<file path="src/rtl/uart_loader_pkg.sv">
// Shared types and constants for the UART boot loader controller.
// Covers frame geometry, word/address types and the loader state encoding.
package uart_loader_pkg;

    localparam int DATA_WID   = 32;
    localparam int LEN_BYTES  = 4;
    localparam int WORD_BYTES = 4;

    typedef logic [DATA_WID-1:0] addr_t;
    typedef logic [DATA_WID-1:0] data_t;

    typedef enum logic [2:0] {
        LEN,
        DATA,
        CHECK,
        DONE,
        ERR
    } state_e;

endpackage

</file>
<file path="src/rtl/uart_word_assembler.sv">
// Collects bytes LSB-first into a 32-bit word.
// word_valid fires combinationally with the 4th byte, so the caller can register the word on that edge.
module uart_word_assembler
    import uart_loader_pkg::*;
(
    input  logic       clk,
    input  logic       rst,
    input  logic       i_clear,
    input  logic       i_byte_valid,
    input  logic [7:0] i_byte,
    output data_t      o_word,
    output logic       o_word_valid,
    output logic [1:0] o_byte_idx
);

    logic [1:0] r_idx;
    data_t      r_shift;

    always_ff @(posedge clk) begin
        if (rst || i_clear) begin
            r_idx <= '0;
        end else if (i_byte_valid) begin
            r_idx <= r_idx + 2'd1;
        end
    end

    // NOTE: the shift register carries no reset; its contents are only consumed when o_word_valid qualifies them.
    always_ff @(posedge clk) begin
        if (i_byte_valid) begin
            r_shift <= {i_byte, r_shift[DATA_WID-1:8]};
        end
    end

    assign o_word       = {i_byte, r_shift[DATA_WID-1:8]};
    assign o_word_valid = i_byte_valid && (r_idx == 2'(WORD_BYTES - 1));
    assign o_byte_idx   = r_idx;

endmodule

</file>
<file path="src/rtl/uart_boot_loader_ctrl.sv">
// Parses a length-prefixed, XOR-checksummed UART frame and writes its words to memory.
// uart_done releases the CPU once a load completes or is skipped.
module uart_boot_loader_ctrl
    import uart_loader_pkg::*;
#(
    parameter addr_t BASE_ADDR      = 32'h0000_0000,
    parameter int    MAX_WORDS      = 16384,
    parameter int    TIMEOUT_CYCLES = 1_000_000
) (
    input  logic        clk,
    input  logic        rst,
    input  logic [7:0]  rx_byte,
    input  logic        rx_valid,
    input  logic        start,
    input  logic        skip_load,
    output logic [31:0] uart_addr,
    output logic [31:0] uart_data,
    output logic        uart_we,
    output logic        uart_done,
    output logic        load_err,
    output logic [15:0] words_loaded
);

    localparam int TIMER_W = $clog2(TIMEOUT_CYCLES + 1);

    state_e             r_state;
    state_e             w_next;
    data_t              r_len;
    logic [7:0]         r_chk;
    logic [TIMER_W-1:0] r_timer;
    addr_t              r_addr;
    data_t              r_data;
    logic               r_we;
    logic [15:0]        r_words;

    data_t      w_word;
    logic       w_word_valid;
    logic [1:0] w_byte_idx;
    logic       w_active;
    logic       w_skip;
    logic       w_accept;
    logic       w_asm_in;
    logic       w_counting;
    logic       w_timeout;
    logic       w_store;

    assign w_active   = (r_state == LEN) || (r_state == DATA) || (r_state == CHECK);
    assign w_skip     = (r_state == LEN) && skip_load && (w_byte_idx == 2'd0);
    // start wins over a coincident byte; skip wins over a byte arriving while armed.
    assign w_accept   = rx_valid && !start && w_active && !w_skip;
    assign w_asm_in   = w_accept && ((r_state == LEN) || (r_state == DATA));
    assign w_counting = ((r_state == LEN) && (w_byte_idx != 2'd0)) ||
                        (r_state == DATA) || (r_state == CHECK);
    assign w_timeout  = w_counting && !w_accept && (r_timer == TIMER_W'(TIMEOUT_CYCLES - 1));
    assign w_store    = (r_state == DATA) && w_word_valid;

    uart_word_assembler u_asm (
        .clk          (clk),
        .rst          (rst),
        .i_clear      (start || !w_active),
        .i_byte_valid (w_asm_in),
        .i_byte       (rx_byte),
        .o_word       (w_word),
        .o_word_valid (w_word_valid),
        .o_byte_idx   (w_byte_idx)
    );

    always_ff @(posedge clk) begin
        if (rst) begin
            r_state <= LEN;
        end else begin
            r_state <= w_next;
        end
    end

    // NOTE: every combinational output gets a default first so no path leaves it unassigned and infers a latch.
    always_comb begin
        w_next = r_state;
        if (start) begin
            w_next = LEN;
        end else begin
            case (r_state)
                LEN: begin
                    if (w_skip) begin
                        w_next = DONE;
                    end else if (w_timeout) begin
                        w_next = ERR;
                    end else if (w_word_valid) begin
                        w_next = ((w_word == '0) || (w_word > 32'(MAX_WORDS))) ? ERR : DATA;
                    end
                end
                DATA: begin
                    if (w_timeout) begin
                        w_next = ERR;
                    end else if (w_word_valid && (32'(r_words) == r_len - 32'd1)) begin
                        w_next = CHECK;
                    end
                end
                CHECK: begin
                    if (w_timeout) begin
                        w_next = ERR;
                    end else if (w_accept) begin
                        w_next = (rx_byte == r_chk) ? DONE : ERR;
                    end
                end
                default: w_next = r_state;
            endcase
        end
    end

    always_comb begin
        uart_done    = (r_state == DONE);
        load_err     = (r_state == ERR);
        uart_addr    = r_addr;
        uart_data    = r_data;
        uart_we      = r_we;
        words_loaded = r_words;
    end

    // NOTE: sequential state uses non-blocking assignments so every register samples pre-edge values.
    always_ff @(posedge clk) begin
        if (rst) begin
            r_len   <= '0;
            r_chk   <= '0;
            r_timer <= '0;
            r_addr  <= BASE_ADDR;
            r_data  <= '0;
            r_we    <= 1'b0;
            r_words <= '0;
        end else begin
            r_we <= w_store;

            if ((r_state == LEN) && w_word_valid && (w_next == DATA)) begin
                r_len   <= w_word;
                r_words <= '0;
                r_chk   <= '0;
            end

            if ((r_state == DATA) && w_asm_in) begin
                r_chk <= r_chk ^ rx_byte;
            end

            // Address uses the pre-increment count; words_loaded steps on the same edge uart_we rises.
            if (w_store) begin
                r_data  <= w_word;
                r_addr  <= BASE_ADDR + addr_t'(r_words) * addr_t'(WORD_BYTES);
                r_words <= r_words + 16'd1;
            end

            if (start || w_accept || !w_counting) begin
                r_timer <= '0;
            end else begin
                r_timer <= r_timer + TIMER_W'(1);
            end
        end
    end

endmodule

</file>
<file path="config.mk">
export PLATFORM = ihp-sg13g2
export DESIGN_NAME = uart_boot_loader_ctrl
export DESIGN_NICKNAME = d
export VERILOG_FILES = /design/src/rtl/uart_loader_pkg.sv /design/src/rtl/uart_word_assembler.sv /design/src/rtl/uart_boot_loader_ctrl.sv
export SDC_FILE = /design/constraint.sdc
export NUM_CORES = 1
export LEC_CHECK = 0
export BUFFER_PORTS_ARGS = -buffer_cell sg13g2_buf_2
export CAP_MARGIN = 20
export CORE_ASPECT_RATIO = 1.1
export CORE_MARGIN = 17
export CORE_UTILIZATION = 59
export CTS_CLUSTER_DIAMETER = 200
export CTS_CLUSTER_SIZE = 7
export DETAILED_ROUTE_END_ITERATION = 10
export PLACE_DENSITY_LB_ADDON = 0.15
export RECOVER_POWER = 50
export SLEW_MARGIN = 20
export SYNTH_ARGS = -nofsm -noshare
export SYNTH_HDL_FRONTEND = slang
export SYNTH_SLANG_ARGS = --single-unit
</file>
<file path="constraint.sdc">
create_clock -name clk -period 2.23 [get_ports clk]
set_input_delay 0 -clock clk [delete_from_list [all_inputs] [get_ports clk]]
set_output_delay 0 -clock clk [all_outputs]
set_load 0.01 [all_outputs]
</file>
==> results of run 1 <==
-- state kept, by name (all words and copies together) (netlist names) --
register / flops
uart_data: 32
r_state: 3
u_asm.o_byte_idx: 2
r_len: 32
words_loaded: 16
r_chk: 8
r_timer: 20
uart_we: 1
uart_addr: 16
u_asm.r_shift: 24
-- final cells by class --
| cell class | count | area share [%] |
|---|---|---|
| inverters | 18 | 0.558 |
| repair buffers | 149 | 6.95 |
| multi-input cells | 577 | 33.7 |
| flip-flops and latches | 154 | 43.0 |
| tie cells | 170 | 7.03 |
| clock inverters | 6 | 0.186 |
| clock buffers | 49 | 8.57 |
-- final timing paths --
kind / startpoint / to / slack (ns) / cells after the start
worst min register to register: r_len[24] / r_len[24] / 0.27 / 1
worst max register to register: r_state[2] / words_loaded[8] / 0.36 / 9
worst min-delay path: skip_load / r_state[1] / 0.1 / 7
worst max-delay path: r_state[2] / words_loaded[8] / 0.36 / 9
-- power by group --
part	internal, mW	total (mW)	switching, mW
Combinational	0.132	0.262	0.130
Sequential	3.98	4.14	0.162
Clock	2.14	3.09	0.952
Total	6.24	7.49	1.24
-- cell usage in the layout, fill, tap and decap left out, drive strengths merged --
master       instances
nand4               16
nand3b              20
nor3                29
xnor2               17
nand3               26
o21ai               23
and2                31
or2                  5
buf                188
or4                  7
nor2                48
nand2b               6
a22oi                2
nor2b                9
mux4                 1
inv                 24
a21o                 4
dlygate4sd3         10
and4                 5
a21oi               89
a221oi               2
tiehi              154
mux2                28
nor4                22
or3                  7
xor2                26
tielo               16
and3                 5
dfrbpq             154
nand2              149
-- stage by stage --
step | util (%) | total power [mW] | instances | hold WS [ns]
after floorplan | - | 4.34 | 1005 | 0.145
after global placement | 65.7 | 4.40 | 1058 | 0.229
after detailed placement | 65.7 | 4.41 | 1058 | 0.231
after CTS | 72.7 | 7.50 | 1123 | 0.0723
after global routing | 72.1 | 7.69 | 1123 | 0.108
final | 72.1 | 7.49 | 1123 | 0.0979
-- cell families after synthesis --
kind of cell | count (synthesis) | share of synthesized area (%)
XOR/XNOR | 43 | 4.26
buffers and inverters | 104 | 7.84
flip-flops | 154 | 51.5
AO/OA/AOI/OAI | 120 | 8.11
other | 2 | 0.0991
multiplexers | 29 | 3.74
AND/OR/NAND/NOR | 385 | 24.5
-- worst register-to-register path, delay by kind of cell (launching register included) --
family,cells,stage delay (ns)
buf+inv,2,0.33
flops,1,0.22
compound gates,2,0.33
simple gates,5,0.84
-- metal layers --
metal	vias to the layer above	wire length (µm)	global-route usage, %
Metal1	3339	-	-
Metal2	2818	14500	26.4
Metal3	109	10700	14.2
Metal4	0	899	0.171
Metal5	-	0	0
==> results.toml, run 1 <==
[status]
status = "finished, violations left"
violations = "fanout limit"

[timing]
worst_pin_slew_ns = 0.438
period_minus_slack_ns = 1.87
fmax_mhz = 536
drv_fanout = 1
fin_worst_skew_ns = 0.0241
rsz0062_at_grt = "false"
fin_crit_sh_pct = 83.6
setup_tns_ns = 0
slew_viol_final = 0
setup_viol = 0
hold_viol_final = 0
setup_slack_ns = 0.365
relSlewSlack_pct = 82.5

[synth]
yosysTopAreaCell = "dfrbpq_1"
ys_warn_count = 1
syn_inst = 837
synthFlopType = "dfrbpq_1"
yosysUniqueCellTypes = 41
syn_area_per_cell_um2 = 17.5
synth_seq_cells = 154
syn_area_mm2 = 0.0147
yosysMostFrequentCell = "dfrbpq_1"
yosysSeqAreaShare_pct = 51.5
yosys.area.top_type_share_pct = 51.5
synthTopCellsByArea = "dfrbpq_1 51%, nand2_1 6.8%, a21oi_1 4.7%"
yosys-top-cells-count = "154 x dfrbpq_1, 137 x nand2_1, 76 x a21oi_1"

[setup_path]
cp_max_fo = 8
worst-setup-path-type = "reg -> reg"
worstPathArrival_ns = 2.10
endpoint_kind = "flop"
startpoint_type = "flop"
crit_family = "simple AND/OR/NAND/NOR gates"
critPathSlowestCell = "nor4_1"
crit_required_ns = 2.47
cp_num_buf_inv = 2
cp_common_cell = "nor4_1"
slowest_delay_ns = 0.38
crit_path_cell_trace = "buf_1 -> a21oi_1 -> nand4_1 -> nor4_1 -> nor3_2 -> a21oi_2 -> buf_2 -> nor4_1 -> nor3_1"

[place]
place_congestion = 0.490
place_ws_ns = 0.472
dp_hpwl_um = 19500
placed_cell_area_mm2 = 0.0160
io_buffers = 79

[routing]
drt-initial-drc-count = 344
drc = 0
wl_per_cell_um = 23.3
num_vias = 6266
ant_nets = 0
vias_per_cell = 5.58
firstDrtPassIters = 4
wl_um = 26200

[clocking]
cts_setup_buffers = 0
numCtsBuffers = 49
root_buffer = "buf_8"
post_cts_resized = 0
htreeDepth = 5
cts-hold-fix-buffers = 10
path_clk_slew_ns = 0.03
clk_latency_ns = 0.39
cts_tree = "built"
cts_buffer_depth = 3
cts_sinks = 154

[floorplan]
die_h_um = 199
core_mm2 = 0.0243
io_pins = 96
die_area_mm2 = 0.0367
rows = 43
tap-cell-count = 0
fp.dieW_um = 184
start_util_pct = 60.2

[grt]
grtUsageTotal_pct = 9.84
grt_pass1_wl_um = 42100
grt_max_degree = 17
antenna_found_initial = 0
grt_overflow_total = 0
grt_pass1_vias = 6439

[cells_and_area]
area_growth_pct = 19.8
fin_area_mm2 = 0.0176
ff_latch_area_mm2 = 0.00754
multi_input_area_mm2 = 0.00592
final_layout_size_suffix_gt1_share_pct = 9.44
antennaDiodeCount = 0
final_nets = 1132
nFillCells = 1148

[worst_hold_path]
hp-class = "in -> reg"

[pwr]
p_leak_nw = 522
p_per_area_mw_per_mm2 = 427
peakVddDrop_v = 0.00972

[flow_run]
drv_cap = 0
No activity file was read; power rests on OpenSTA's default activity.
==> run 2: changes to the inputs <==
--- a/config.mk
+++ b/config.mk
@@ -9,7 +9,7 @@
 export CAP_MARGIN = 20
 export CORE_ASPECT_RATIO = 1.1
 export CORE_MARGIN = 17
-export CORE_UTILIZATION = 59
+export CORE_UTILIZATION = 53
 export CTS_CLUSTER_DIAMETER = 200
 export CTS_CLUSTER_SIZE = 7
 export DETAILED_ROUTE_END_ITERATION = 10
==> constraint.sdc (replaced) <==
create_clock -name clk -period 1.6 [get_ports clk]
set_input_delay 0 -clock clk [delete_from_list [all_inputs] [get_ports clk]]
set_output_delay 0 -clock clk [all_outputs]
set_load 0.01 [all_outputs]
==> run 2 against run 1 <==
Compared with the run above: the run still ends with fanout limit unresolved; non-clock buffer count up 47; maximum frequency grew 22%; total power grew 41%; largest power group unchanged; highest routed layer unchanged.
==> results.toml, run 2 (synthesis results as in run 1) <==
[pwr]
p_leak_nw = 641
peakVddDrop_v = 0.00988
sequentialPowerShare_pct = 53.9
p_per_area_mw_per_mm2 = 584
switchingPower_mw = 1.78
clkPwrFrac_pct = 40.6
intPower_mw = 8.77
combPwrFrac_pct = 5.5
p_sw_share_pct = 16.9

[routing]
wl_per_cell_um = 23.0
drt-initial-drc-count = 293
ant_nets = 0
wl_um = 26900
vias_per_cell = 5.40
num_vias = 6313
firstDrtPassIters = 7
drc = 0

[cells_and_area]
layout_common_cells = "163 x buf_1, 154 x tiehi, 146 x dfrbpq_1, 133 x nand2_1, 74 x a21oi_1"
antennaDiodeCount = 0
final_nets = 1179
ff_latch_area_mm2 = 0.00756
area_growth_pct = 23.3
final_layout_size_suffix_gt1_share_pct = 12.1
final_cells = 1170
multi_input_area_mm2 = 0.00605
nFillCells = 1374
final_common_cell = "buf_1"

[setup_path]
cp.depth = 8
rr_worst_depth = 8
startpoint_type = "flop"
endpoint_kind = "flop"
crit_required_ns = 1.84
cp_num_buf_inv = 1
worst-setup-path-type = "reg -> reg"
crit_path_cell_trace = "nor4_2 -> nand4_1 -> nor4_2 -> nand2_2 -> nor4_2 -> buf_2 -> nand2_1 -> a21oi_1"
worstPathArrival_ns = 1.78
slowest_delay_ns = 0.23
critPathSlowestCell = "nor4_2"
crit_family = "simple AND/OR/NAND/NOR gates"
cp_common_cell = "nor4_2"
regToRegSetupSlack_ns = 0.07
cp_max_fo = 5

[worst_hold_path]
whs_path_depth = 4
hp-class = "in -> reg"

[grt]
grt_overflow_total = 0
antenna_found_initial = 0
grt_pass1_wl_um = 42400
grtUsageTotal_pct = 9.09
grt_pass1_vias = 6498
grt_max_degree = 17

[floorplan]
core_mm2 = 0.0269
io_pins = 96
tap-cell-count = 0
start_util_pct = 54.5
fp.dieW_um = 193
rows = 45
die_area_mm2 = 0.0401
die_h_um = 208

[timing]
relSlewSlack_pct = 90.4
fmax_mhz = 652
rsz0062_at_grt = "true"
fin_crit_sh_pct = 95.8
period_minus_slack_ns = 1.53
fin_worst_skew_ns = 0.00711
setup_viol = 0
fin_hold_ws_ns = 0.00315
drv_fanout = 1
hold_viol_final = 0
setup_slack_ns = 0.0665
slew_viol_final = 0
worst_pin_slew_ns = 0.241

[clocking]
numCtsBuffers = 49
root_buffer = "buf_8"
path_clk_slew_ns = 0.03
htreeDepth = 5
cts_tree = "built"
cts_sinks = 154
cts_buffer_depth = 3
clk_latency_ns = 0.37

[flow_run]
drv_cap = 0

[status]
violations = "fanout limit"
status = "finished, violations left"

[place]
place_congestion = 0.478
io_buffers = 79
place_ws_ns = -0.0144
dp.cells = 1099
dp_hpwl_um = 20300
[run 2: cell count changes in the layout (fill, tap and decap cells not counted), moves of 7 or more]
| cell | delta |
|---|---|
| dfrbpq_2 | +8 |
| buf_2 | +8 |
| nor4_2 | +7 |
| buf_1 | +39 |
| dfrbpq_1 | -8 |
| nor4_1 | -7 |
[run 2: tightest hold or removal path, delay by kind of cell]
family          cells  cell delay, ns
buf+inv             2            0.21
simple gates        1            0.06
compound gates      1            0.06
[run 2: layout make-up]
type,instances,share of cell area [%]
flip-flops and latches,154,41.8
multi-input cells,577,33.5
repair buffers,196,8.80
clock buffers,49,8.32
tie cells,170,6.83
inverters,18,0.542
clock inverters,6,0.181
[run 2: final timing paths]
path	from	end
setup / recovery	u_asm.r_shift[31]	r_len[2]
hold / removal	rx_byte[4]	uart_data[28]
setup reg to reg	u_asm.r_shift[31]	r_len[2]
hold reg to reg	r_len[18]	r_len[18]
[run 2: metal layers]
layer	up-vias	global-route usage (%)	wire (µm)	part of all wire, %
Metal5	-	0	0	0
Metal4	0	0.468	938	3.5
Metal3	125	13.3	10700	40
Metal2	2757	23.8	15300	57
Metal1	3431	-	-	-
[run 2: timing repair]
action	CTS	global route
setup endpoints to repair	7	65
resized for setup	1	31
hold endpoints to repair	27	0
pin swaps	0	38
setup buffers	1	7
hold buffers	8	0
[run 2: power by group through the flow]
| stage | sequential (mW) | clock, mW | combinational, mW |
|---|---|---|---|
| final | 5.69 | 4.28 | 0.579 |
| after global routing | 5.71 | 4.51 | 0.643 |
| after CTS | 5.67 | 4.33 | 0.547 |
| after detailed placement | 5.71 | 0 | 0.523 |
| after global placement | 5.70 | 0 | 0.514 |
| after floorplan | 5.71 | 0 | 0.331 |
[run 2: through the flow]
| stage | utilization, % | power, mW | instance area (µm²) | TNS, ns |
|---|---|---|---|---|
| after detailed placement | 60.7 | 6.23 | 16300 | -0.0345 |
| after floorplan | - | 6.04 | 15900 | 0 |
| after global routing | 67.3 | 10.9 | 18100 | -0.427 |
| after CTS | 67.0 | 10.5 | 18000 | 0 |
| final | 67.3 | 10.6 | 18100 | 0 |
| after global placement | 60.7 | 6.22 | 16300 | 0 |
==> run 3: changes to the inputs <==
--- a/config.mk
+++ b/config.mk
@@ -9,11 +9,11 @@
 export CAP_MARGIN = 20
 export CORE_ASPECT_RATIO = 1.1
 export CORE_MARGIN = 17
-export CORE_UTILIZATION = 53
+export CORE_UTILIZATION = 59
 export CTS_CLUSTER_DIAMETER = 200
 export CTS_CLUSTER_SIZE = 7
 export DETAILED_ROUTE_END_ITERATION = 10
-export PLACE_DENSITY_LB_ADDON = 0.15
+export PLACE_DENSITY = 0.91
 export RECOVER_POWER = 50
 export SLEW_MARGIN = 20
 export SYNTH_ARGS = -nofsm -noshare
==> constraint.sdc (replaced) <==
create_clock -name clk -period 1.8 [get_ports clk]
set_input_delay 0 -clock clk [delete_from_list [all_inputs] [get_ports clk]]
set_output_delay 0 -clock clk [all_outputs]
set_load 0.01 [all_outputs]
==> run 3 against run 2 <==
Compared with the run above: the flow still finishes with violations (fanout limit); die area shrank 8.5%; sequential cell count is the same; routed wire length grew 5.1%; final cell count shrank 2.3%; maximum frequency shrank 8.0%; total power shrank 12%; global-route usage grew 1.6 points; highest routed layer is now Metal5.
==> results.toml, run 3 (synthesis results as in run 1) <==
[status]
status = "finished, violations left"
violations = "fanout limit"

[timing]
setup_tns_ns = 0
worst_pin_slew_ns = 0.367
setup_viol = 0
drv_fanout = 1
fin_worst_skew_ns = 0.00900
rsz0062_at_grt = "false"
relSlewSlack_pct = 85.4
fin_hold_ws_ns = 0.127
fin_crit_sh_pct = 92.6
slew_viol_final = 0
period_minus_slack_ns = 1.67
fmax_mhz = 600
hold_viol_final = 0

[setup_path]
crit_start = "r_state[2]"
cp-endpoint = "words_loaded[8]"
rr_startpoint = "r_state[2]"
worstPathArrival_ns = 1.90
regToRegSetupSlack_ns = 0.13
crit_required_ns = 2.03
r2r_end = "words_loaded[8]"
rr_worst_depth = 9
startpoint_type = "flop"
endpoint_kind = "flop"
cp_max_fo = 8
worst-setup-path-type = "reg -> reg"

[routing]
wl_um = 28300
num_vias = 6696
wl_per_cell_um = 24.8
drt-initial-drc-count = 433
vias_per_cell = 5.86
drc = 0
firstDrtPassIters = 5
ant_nets = 0

[clocking]
root_buffer = "buf_8"
htreeDepth = 5
numCtsBuffers = 49
cts_sinks = 154
cts_buffer_depth = 3
cts_tree = "built"
path_clk_slew_ns = 0.03
clk_latency_ns = 0.37

[pwr]
p_leak_nw = 529
p_sw_share_pct = 16.7
intPower_mw = 7.74
peakVddDrop_v = 0.0105
combPwrFrac_pct = 4.0
total_power_mw = 9.29
sequentialPowerShare_pct = 55.0
switchingPower_mw = 1.55
p_per_area_mw_per_mm2 = 524
clkPwrFrac_pct = 41.0

[cells_and_area]
final_cells = 1143
layout_common_cells = "154 x dfrbpq_1, 154 x tiehi, 143 x buf_1, 137 x nand2_1, 76 x a21oi_1"
final_nets = 1152
antennaDiodeCount = 0
final_layout_size_suffix_gt1_share_pct = 9.97
area_growth_pct = 21.1

[floorplan]
rows = 43
start_util_pct = 60.2
io_pins = 96
core_mm2 = 0.0243
fp.dieW_um = 184
tap-cell-count = 0
die_h_um = 199
die_area_mm2 = 0.0367

[grt]
antenna_found_initial = 0
grtUsageTotal_pct = 10.7
grt_overflow_total = 0
grt_pass1_wl_um = 45300
grt_max_degree = 17
grt_pass1_vias = 6818

[place]
io_buffers = 79
dp_hpwl_um = 20300
place_congestion = 0.491
dp.cells = 1074

[worst_hold_path]
hp-class = "in -> reg"

[flow_run]
drv_cap = 0
-- run 3: cell count changes in the layout (fill, tap and decap cells not counted), moves of 4 or more --
cell / change
buf_2: -7
nand2_1: +4
dfrbpq_2: -8
buf_1: -20
nand2_2: -4
dfrbpq_1: +8
nor4_2: -5
nor4_1: +5
-- run 3: critical path: stages (launching register included) --
cell and delay, ns:
dfrbpq_1 0.18, buf_1 0.17, a21oi_2 0.12, nand4_1 0.17, nor4_2 0.24, nor3_2 0.10, a21oi_2 0.18, buf_4 0.18
nor4_2 0.05, nor3_1 0.13
-- run 3: timing repair --
item / in CTS / in global routing
resized for setup: 0 / 6
hold endpoints to repair: 34 / 0
setup buffers: 0 / 4
setup endpoints to repair: 0 / 41
hold buffers: 10 / 0
-- run 3: metrics by stage --
step                instance area [µm²]  utilization, %  setup WS (ns)
global route                      17700            72.9       0.000158
detailed placement                16100            66.2          0.110
global placement                  16100            66.2          0.172
finish                            17700            72.9          0.133
CTS                               17800            73.2         0.0392
floorplan                         15900               -          0.353
-- run 3: worst min-delay path by stage --
stage                            end      start  cells after the start
final                     r_state[1]  skip_load                      7
after global routing      r_state[1]  skip_load                      7
after CTS                 r_state[1]  skip_load                      7
after detailed placement     uart_we    uart_we                      1
after global placement       uart_we    uart_we                      1
after floorplan           r_state[2]      start                      3
-- run 3: routing by layer --
metal / vias up / GRT usage (%) / routed length, µm
Metal1: 3368 / - / -
Metal2: 3074 / 28.9 / 15600
Metal3: 248 / 14.7 / 11200
Metal4: 6 / 0.636 / 1560
Metal5: - / 0 / 37
-- run 3: layout make-up --
type / instances / area (µm²)
inverter: 18 / 98.0
timing repair buffer: 169 / 1370
clock buffer: 49 / 1500
clock inverter: 6 / 32.7
sequential: 154 / 7540
tie: 170 / 1230
fill: 1051 / 6600
multi-input combinational: 577 / 5960
-- run 3: power by group through the flow --
stage	logic, mW	registers (mW)	clock network (mW)
final	0.370	5.11	3.81
after global routing	0.409	5.13	3.99
after CTS	0.355	5.11	3.83
after detailed placement	0.331	5.14	0
after global placement	0.319	5.13	0
after floorplan	0.294	5.08	0
